**src/rtl/vtage_pkg.sv**
```systemverilog
// Shared types and hash helpers for the VTAGE front-stage index/tag generation.
// Folds and hashes return 32-bit values; callers truncate to their own widths.
package vtage_pkg;

  localparam int NUM_PRED_DEF  = 2;
  localparam int TAG_WIDTH_DEF = 8;
  localparam int HIST_LEN_DEF  = 16;
  localparam int HIST_MAX      = 64;

  typedef struct packed {
    logic [31:0] index;
    logic [31:0] tag;
    logic        valid;
  } fw_req_t;

  // XOR of consecutive w-bit chunks of the low hist_len bits, LSB first.
  function automatic logic [31:0] vtage_fold(input logic [HIST_MAX-1:0] h,
                                             input int hist_len, input int w);
    logic [31:0] r;
    r = '0;
    for (int i = 0; i < HIST_MAX; i++) begin
      if (i < hist_len) r[i % w] = r[i % w] ^ h[i];
    end
    return r;
  endfunction

  function automatic logic [31:0] vtage_hash_index(input logic [31:0] pc,
                                                   input logic [HIST_MAX-1:0] h,
                                                   input int hist_len, input int iw);
    return (pc >> 2) ^ vtage_fold(h, hist_len, iw);
  endfunction

  function automatic logic [31:0] vtage_hash_tag(input logic [31:0] pc,
                                                 input logic [HIST_MAX-1:0] h,
                                                 input int hist_len, input int iw,
                                                 input int tw);
    return (pc >> (2 + iw)) ^ vtage_fold(h, hist_len, tw)
           ^ (vtage_fold(h, hist_len, tw - 1) << 1);
  endfunction

endpackage

```
**src/rtl/vtage_ghr.sv**
```systemverilog
// Global branch history register: ordered multi-slot shift-in with restore override.
module vtage_ghr
  import vtage_pkg::*;
#(
  parameter int P_NUM_PRED = NUM_PRED_DEF,
  parameter int P_HIST_LEN = HIST_LEN_DEF
) (
  input  logic                  clk_i,
  input  logic                  rst_i,
  input  logic [P_NUM_PRED-1:0] br_valid_i,
  input  logic [P_NUM_PRED-1:0] br_taken_i,
  input  logic                  restore_valid_i,
  input  logic [P_HIST_LEN-1:0] restore_hist_i,
  output logic [P_HIST_LEN-1:0] ghr_o
);

  logic [P_HIST_LEN-1:0] ghr_q, ghr_d;

  // Lower slots shift in first, so the highest valid slot ends up in bit 0.
  always_comb begin
    ghr_d = ghr_q;
    for (int s = 0; s < P_NUM_PRED; s++) begin
      if (br_valid_i[s]) ghr_d = {ghr_d[P_HIST_LEN-2:0], br_taken_i[s]};
    end
    if (restore_valid_i) ghr_d = restore_hist_i;
  end

  always_ff @(posedge clk_i) begin
    if (rst_i) ghr_q <= '0;
    else       ghr_q <= ghr_d;
  end

  assign ghr_o = ghr_q;

endmodule

```
**src/rtl/vtage_index_gen.sv**
```systemverilog
// VTAGE bank front stage: hashes request PCs with folded GHR into a registered
// forward-lookup bus, and exports the GHR snapshot used for that lookup.
module vtage_index_gen
  import vtage_pkg::*;
#(
  parameter int P_BANK         = 1,
  parameter int P_NUM_PRED     = NUM_PRED_DEF,
  parameter int P_NUM_ENTRIES  = 256,
  parameter int P_TAG_WIDTH    = TAG_WIDTH_DEF,
  parameter int P_HIST_LEN     = HIST_LEN_DEF,
  localparam int LP_INDEX_WIDTH = $clog2(P_NUM_ENTRIES)
) (
  input  logic                                      clk_i,
  input  logic                                      rst_i,
  input  logic [P_NUM_PRED-1:0][31:0]               req_pc_i,
  input  logic [P_NUM_PRED-1:0]                     req_valid_i,
  input  logic                                      stall_i,
  input  logic [P_NUM_PRED-1:0]                     br_valid_i,
  input  logic [P_NUM_PRED-1:0]                     br_taken_i,
  input  logic                                      restore_valid_i,
  input  logic [P_HIST_LEN-1:0]                     restore_hist_i,
  output logic [P_NUM_PRED-1:0][LP_INDEX_WIDTH-1:0] fw_index_o,
  output logic [P_NUM_PRED-1:0][P_TAG_WIDTH-1:0]    fw_tag_o,
  output logic [P_NUM_PRED-1:0]                     fw_valid_o,
  output logic [P_HIST_LEN-1:0]                     hist_snapshot_o
);

  logic [P_HIST_LEN-1:0] ghr;
  logic [HIST_MAX-1:0]   hash_hist;

  logic [P_NUM_PRED-1:0][LP_INDEX_WIDTH-1:0] fw_index_q, fw_index_d;
  logic [P_NUM_PRED-1:0][P_TAG_WIDTH-1:0]    fw_tag_q, fw_tag_d;
  logic [P_NUM_PRED-1:0]                     fw_valid_q;
  logic [P_HIST_LEN-1:0]                     hist_snapshot_q;

  vtage_ghr #(
    .P_NUM_PRED (P_NUM_PRED),
    .P_HIST_LEN (P_HIST_LEN)
  ) u_ghr (
    .clk_i           (clk_i),
    .rst_i           (rst_i),
    .br_valid_i      (br_valid_i),
    .br_taken_i      (br_taken_i),
    .restore_valid_i (restore_valid_i),
    .restore_hist_i  (restore_hist_i),
    .ghr_o           (ghr)
  );

  // The base bank is PC-only: feeding zero history makes every fold term vanish.
  assign hash_hist = (P_BANK == 0) ? '0 : HIST_MAX'(ghr);

  always_comb begin
    fw_index_d = '0;
    fw_tag_d   = '0;
    for (int s = 0; s < P_NUM_PRED; s++) begin
      fw_index_d[s] = LP_INDEX_WIDTH'(vtage_hash_index(req_pc_i[s], hash_hist,
                                                       P_HIST_LEN, LP_INDEX_WIDTH));
      fw_tag_d[s]   = P_TAG_WIDTH'(vtage_hash_tag(req_pc_i[s], hash_hist, P_HIST_LEN,
                                                  LP_INDEX_WIDTH, P_TAG_WIDTH));
    end
  end

  // Restore flushes even under stall; requests seen during stall are dropped.
  always_ff @(posedge clk_i) begin
    if (rst_i) begin
      fw_index_q      <= '0;
      fw_tag_q        <= '0;
      fw_valid_q      <= '0;
      hist_snapshot_q <= '0;
    end else if (restore_valid_i) begin
      fw_valid_q <= '0;
    end else if (!stall_i) begin
      fw_index_q      <= fw_index_d;
      fw_tag_q        <= fw_tag_d;
      fw_valid_q      <= req_valid_i;
      hist_snapshot_q <= ghr;
    end
  end

  assign fw_index_o      = fw_index_q;
  assign fw_tag_o        = fw_tag_q;
  assign fw_valid_o      = fw_valid_q;
  assign hist_snapshot_o = hist_snapshot_q;

endmodule

```
**config.mk**
```make
export PLATFORM = asap7
export DESIGN_NAME = vtage_index_gen
export DESIGN_NICKNAME = d
export VERILOG_FILES = /design/src/rtl/vtage_pkg.sv /design/src/rtl/vtage_ghr.sv /design/src/rtl/vtage_index_gen.sv
export SDC_FILE = /design/constraint.sdc
export NUM_CORES = 1
export LEC_CHECK = 0
export BUFFER_PORTS_ARGS = -buffer_cell BUFx4_ASAP7_75t_R
export CORE_UTILIZATION = 30
export CORNER = WC
export CTS_BUF_LIST = BUFx16f_ASAP7_75t_R
export DETAILED_ROUTE_END_ITERATION = 6
export GPL_ROUTABILITY_DRIVEN = 0
export PLACE_DENSITY = 0.55
export SYNTH_ARGS = -nofsm -noshare
export SYNTH_HDL_FRONTEND = slang
export SYNTH_SLANG_ARGS = --single-unit
```
**constraint.sdc**
```tcl
# times in ps, capacitances in fF
create_clock -name clk_i -period 480 [get_ports clk_i]
set_clock_uncertainty 15 [all_clocks]
set_input_delay 48 -clock clk_i [delete_from_list [all_inputs] [get_ports clk_i]]
set_output_delay 48 -clock clk_i [all_outputs]
set_load 0.5 [all_outputs]
```
==> results of run 1 <==
-- logic make-up after synthesis --
family | share of synthesized area [%]
buffers and inverters | 15.6
AOI/OAI and AO/OA | 20.8
and+or+nand+nor | 14.3
DFF | 33.8
xor gates and xnor gates | 15.6
-- where the power goes --
| part | total (mW) | internal (mW) | switching (mW) |
|---|---|---|---|
| Sequential | 0.153 | 0.143 | 0.00926 |
| Combinational | 0.0970 | 0.0602 | 0.0362 |
| Clock | 0.158 | 0.103 | 0.0555 |
| Total | 0.408 | 0.306 | 0.101 |
-- state kept, by name (all words and copies together), names as in the netlist --
| name | count |
|---|---|
| fw_tag_o | 16 |
| hist_snapshot_o | 16 |
| fw_index_o | 16 |
| u_ghr.ghr_o | 16 |
| fw_valid_o | 2 |
-- cells in the final DEF, fill, tap and decap left out, drive strengths merged --
cell type and count:
OA222 2, NOR2 6, BUF 119, NAND2 38, AO21 9, OAI21 21
OAI22 1, AO22 11, OR4 17, OA21 5, XNOR2 48, AND2 2
AND3 1, OR2 2, NAND3 4, XOR2 7, OA211 39, DFFHQN 66
INV 66, OA22 11, OR3 16
-- metal layers --
layer / up-vias / routed length (um) / track usage (%) / share of wire [%]
M6: 0 / 0 / 0 / 0
M7: - / 0 / 0 / 0
M5: 0 / 56 / 2.48 / 4.6
M4: 59 / 101 / 2.89 / 8.4
M1: 1498 / - / - / -
M2: 1978 / 523 / 13.4 / 43
M3: 187 / 526 / 10.8 / 44
-- final cells by class --
type | instances | area (um^2) | share of cell area [%]
flip-flops and latches | 66 | 19.2 | 28.3
repair buffers | 110 | 11.2 | 16.4
well taps | 100 | 2.92 | 4.28
clock buffers | 9 | 2.89 | 4.24
clock inverters | 6 | 0.350 | 0.514
multi-input cells | 240 | 28.9 | 42.4
inverters | 60 | 2.64 | 3.88
-- final timing paths --
kind	from	end	slack, ps	cells after the start
min reg2reg	fw_tag_o[5]$_SDFFE_PP0P_	fw_tag_o[5]$_SDFFE_PP0P_	79	2
min	restore_hist_i[13]	u_ghr.ghr_o[13]$_SDFF_PP0_	13	2
max reg2reg	u_ghr.ghr_o[10]$_SDFF_PP0_	fw_tag_o[10]$_SDFFE_PP0P_	101	4
max	u_ghr.ghr_o[10]$_SDFF_PP0_	fw_tag_o[10]$_SDFFE_PP0P_	101	4
-- worst reg2reg max path, stage by stage, from the launching register on --
cell and delay (ps):
DFFHQNx1 125, XNOR2x2 87, OR4x1 63, AO21x1 39, NAND3x1 23
-- stage by stage --
step | hold WS (ps) | area, um^2 | setup WS [ps]
floorplan | 44.5 | 57.0 | 145
global placement | 78.3 | 64.8 | 101
detailed placement | 78.4 | 64.8 | 101
CTS | 11.2 | 68.1 | 99.5
global route | 11.0 | 68.1 | 92.2
finish | 13.1 | 68.1 | 101
==> impl_metrics.tcl, run 1 <==
set metrics [dict create \
    yosysMostFrequentCell "DFFHQNx1" \
    fin_cells 591 \
    tightest_slew_ps 200 \
    port_buffers 107 \
    timing.fmax_mhz 2640 \
    dr.pass1.iters 4 \
    crit_chain "XNOR2x2, OR4x1, AO21x1, NAND3x1" \
    critPathRequiredTime_ps 505 \
    synthTopCellsByCount "DFFHQNx1 (66), INVx1 (60), BUFx2 (56)" \
    pwr_density_cell_mw_per_mm2 5990 \
    clock-root-buffer "BUFx16f" \
    ctsHtreeMaxLevel 3 \
    total_power_uw 408 \
    synth_seq_cells 66 \
    outcome "completed" \
    grt_max_degree 59 \
    num-nets-final 577 \
    track_usage_pct 6.00 \
    start_util_pct 30.8 \
    syn_inst 444 \
    crit_slowest_cell "DFFHQNx1" \
    yosysTopAreaCellShare_pct 33.8 \
    cts_hold_buf 0 \
    syn_area_per_cell_um2 0.128 \
    dieArea_um2 249 \
    crit_fanout 7 \
    drtIter0Drc 94 \
    vdd_drop_max_v 0.00176 \
    clock_sinks 66 \
    die_h_um 15.8 \
    drive_above_1_share_pct 47.9 \
    synthTopCellsByArea "DFFHQNx1 (34%), XNOR2x2 (12%), OA211x2 (8.0%)" \
    ys_warn_count 1 \
    std_cell_rows 50 \
    leakagePower_nw 896 \
    cts.path.max_buffers 2 \
    maxSlewViolCount 0 \
    clk_pin_slew_ps 15 \
    die_w_um 15.8 \
    grt_pass1_vias 3701 \
    arrival_ps 404 \
    synth_top_area_cell "DFFHQNx1" \
    fillers 874 \
    synthFlopType "DFFHQNx1" \
    dpl.cell_count 576 \
    ant_nets 0 \
    path_delay_family "flip-flops" \
    vias 3722 \
    synthArstFlopShare_pct 0 \
    cp-end-kind "flop" \
    dp_hpwl_um 934 \
    tns_ps 0 \
    fin_crit_sh_pct 78.9 \
    rsz0062_at_grt "no" \
    core-area_um2 185 \
    cts_resized 0 \
    clk_latency_ps 66 \
    synth.net_count 534 \
    drt_wl_total_um 1210 \
    via_per_inst 6.30 \
    period_minus_slack_ps 379 \
    yosysUniqueCellTypes 26 \
    setup_viol 0 \
    ys_seq_area_share_pct 33.8 \
    slew_headroom_pct 37.4 \
    area_delta_synth_final_pct 19.4 \
    path_buf_inv 0 \
    grt_pass1_wl_um 1860 \
    syn_area_um2 57.0 \
    path_class "flop to flop" \
    finalHoldViolCount 0 \
    numCtsBuffers 9 \
    drc 0 \
    cts_tree "built" \
    hold_path.class "primary input to flop" \
    fin_util_pct 36.8 \
    cts_setup_buffers 0 \
    num_antenna_cells 0 \
    io_pins 140 \
    cp-start-kind "flop" \
    wl_per_cell_um 2.04 \
    cap_violations 0 \
    grt-ovfl-total 0 \
    slowest_delay_ps 125 \
]
Power figures use the tool's default switching activity.
==> run 2: changes to the inputs <==
- ABC_AREA: default -> 1
- clock period: 480 -> 370 ps (I/O delays scaled with it)
==> impl_metrics.tcl, run 2 <==
set metrics [dict create \
    arrival_ps 355 \
    total_power_uw 551 \
    wirelength_m2_um 528 \
    synth.net_count 543 \
    yosysMostFrequentCell "INVx1" \
    numCtsBuffers 9 \
    clk_latency_ps 64 \
    rr_endpoint "fw_tag_o[10]$_SDFFE_PP0P_" \
    syn_area_per_cell_um2 0.124 \
    track_usage_pct 6.52 \
    path_depth 5 \
    synthArstFlopShare_pct 0 \
    cts_hold_buf 0 \
    cp-end-kind "flop" \
    drc 0 \
    syn_inst 453 \
    ant_nets 0 \
    grt_pass1_vias 4005 \
    wl_per_cell_um 1.89 \
    port_buffers 107 \
    synth_top_area_cell "DFFHQNx1" \
    path_delay_family "XOR/XNOR gates" \
    crit_chain "XOR2x2, XOR2x2, INVx1, NAND2x1, AOI21x1" \
    drtIter0Drc 44 \
    dieArea_um2 246 \
    maxSlewViolCount 0 \
    yosysUniqueCellTypes 22 \
    grt-ovfl-total 0 \
    vdd_drop_max_v 0.00331 \
    crit_slowest_cell "DFFHQNx1" \
    yosysTopAreaCellShare_pct 34.3 \
    leakagePower_nw 942 \
    synth_seq_cells 66 \
    slew_headroom_pct 48.9 \
    tns_ps 0 \
    timing.fmax_mhz 3050 \
    ys_seq_area_share_pct 34.3 \
    path_class "flop to flop" \
    wl_m3_um 557 \
    critPathRequiredTime_ps 397 \
    drt_wl_total_um 1270 \
    rsz0062_at_grt "no" \
    path_buf_inv 1 \
    cts_setup_buffers 0 \
    hold_path.class "primary input to flop" \
    die_w_um 15.7 \
    ys_warn_count 1 \
    synthTopCellsByArea "DFFHQNx1 (34%), XOR2x2 (13%), OA21x2 (11%)" \
    core-area_um2 184 \
    finalHoldViolCount 0 \
    die_h_um 15.7 \
    worst_path_most_repeated_cell "XOR2x2" \
    reg2regPathDepth 5 \
    setup_viol 0 \
    outcome "completed" \
    slowest_delay_ps 110 \
    crit-reg2reg-launch "u_ghr.ghr_o[8]$_SDFF_PP0_" \
    std_cell_rows 50 \
    topRoutingLayerUsed "M5" \
    crit_fanout 5 \
    critPathCapture "fw_tag_o[10]$_SDFFE_PP0P_" \
    num_antenna_cells 0 \
    synthTopCellsByCount "INVx1 (83), DFFHQNx1 (66), OA21x2 (58)" \
    reg2reg_slack_ps 42 \
    grt_pass1_wl_um 1990 \
    pwr_density_cell_mw_per_mm2 7630 \
    num-nets-final 656 \
    dr.pass1.iters 4 \
    grt_max_degree 44 \
    ctsHtreeMaxLevel 3 \
    vias 3964 \
    layout_common_cells "BUFx4 (107), INVx1 (84), DFFHQNx1 (66)" \
    hold_depth 3 \
    syn_area_um2 56.1 \
    fin_util_pct 39.3 \
    start_util_pct 30.5 \
    via_per_inst 5.91 \
    clock_sinks 66 \
    synthFlopType "DFFHQNx1" \
    io_pins 140 \
    final_common_cell "BUFx4" \
    cap_violations 0 \
    drive_above_1_share_pct 48.9 \
    cts_resized 0 \
    setup.worst_path.start "u_ghr.ghr_o[8]$_SDFF_PP0_" \
    period_minus_slack_ps 328 \
    wl_m4_um 114 \
    fillers 925 \
    fin_crit_sh_pct 88.6 \
    tightest_slew_ps 163 \
    dp_hpwl_um 999 \
    clk_pin_slew_ps 14 \
    cp-start-kind "flop" \
    cts_tree "built" \
    cts.path.max_buffers 2 \
    area_delta_synth_final_pct 28.9 \
    clock-root-buffer "BUFx16f" \
]
==> run 2: cell types whose count changed in the layout (fill, tap and decap cells not counted), moves of 12 or more <==
| cell | change |
|---|---|
| INVx1 | +23 |
| OA211x2 | -37 |
| OR3x1 | -16 |
| AO21x1 | +33 |
| AOI21x1 | +50 |
| AND2x2 | +12 |
| OR4x1 | -17 |
| XOR2x2 | +40 |
| OAI21x1 | -16 |
| XNOR2x2 | -41 |
| OA21x2 | +53 |
| BUFx2 | +13 |
==> run 2: area by class of cell <==
class	instances	area, um^2	area share (%)
multi-input cells	275	30.3	41.9
flip-flops and latches	66	19.2	26.6
repair buffers	128	12.7	17.5
inverters	86	3.88	5.37
well taps	100	2.92	4.04
clock buffers	9	2.89	4.00
clock inverters	7	0.379	0.525
==> run 2: worst min-delay path, stage by stage <==
cell and delay (ps):
BUFx4 34, OAI21x1 18, AOI21x1 13
==> run 2: per-stage QoR <==
| stage | hold WS (ps) | cell area [um^2] | setup WS (ps) | instances |
|---|---|---|---|---|
| detailed placement | 64.2 | 69.0 | 37.6 | 655 |
| CTS | 2.22 | 72.3 | 41.0 | 671 |
| floorplan | 32.4 | 56.1 | 55.2 | 453 |
| global route | 3.70 | 72.3 | 31.7 | 671 |
| global placement | 63.9 | 69.0 | 38.6 | 655 |
| finish | 4.97 | 72.3 | 42.2 | 671 |
==> run 2: report_power, final <==
group	switching, mW	internal, mW	total (mW)
Combinational	0.0657	0.0861	0.153
Sequential	0.00768	0.184	0.192
Clock	0.0731	0.133	0.207
Total	0.146	0.404	0.551
==> run 2: routing by layer <==
| metal | global-route usage, % | up-vias |
|---|---|---|
| M1 | - | 1654 |
| M2 | 14.7 | 2055 |
| M3 | 11.9 | 190 |
| M4 | 2.87 | 65 |
| M5 | 2.59 | 0 |
| M6 | 0 | 0 |
| M7 | 0 | - |
==> run 2: worst min-delay path by stage <==
stage                                startpoint                                to
2_1_floorplan                 restore_hist_i[0]         u_ghr.ghr_o[0]$_SDFF_PP0_
3_3_place_gp   hist_snapshot_o[11]$_SDFFE_PP0P_  hist_snapshot_o[11]$_SDFFE_PP0P_
3_5_place_dp    hist_snapshot_o[8]$_SDFFE_PP0P_   hist_snapshot_o[8]$_SDFFE_PP0P_
4_1_cts                      restore_hist_i[15]      u_ghr.ghr_o[15]$_SDFFE_PP0P_
5_1_grt                      restore_hist_i[15]      u_ghr.ghr_o[15]$_SDFFE_PP0P_
6_report                      restore_hist_i[0]         u_ghr.ghr_o[0]$_SDFF_PP0_
==> run 2: cells by family (layout without fill, tap and decap cells) <==
kind of cell,count (synthesis),in the layout,synth area share [%]
DFF,66,66,34.3
buffers and inverters,112,230,11.6
AOI/OAI and AO/OA,164,164,30.2
and+or+nand+nor,62,62,9.78
xor gates and xnor gates,49,49,14.0
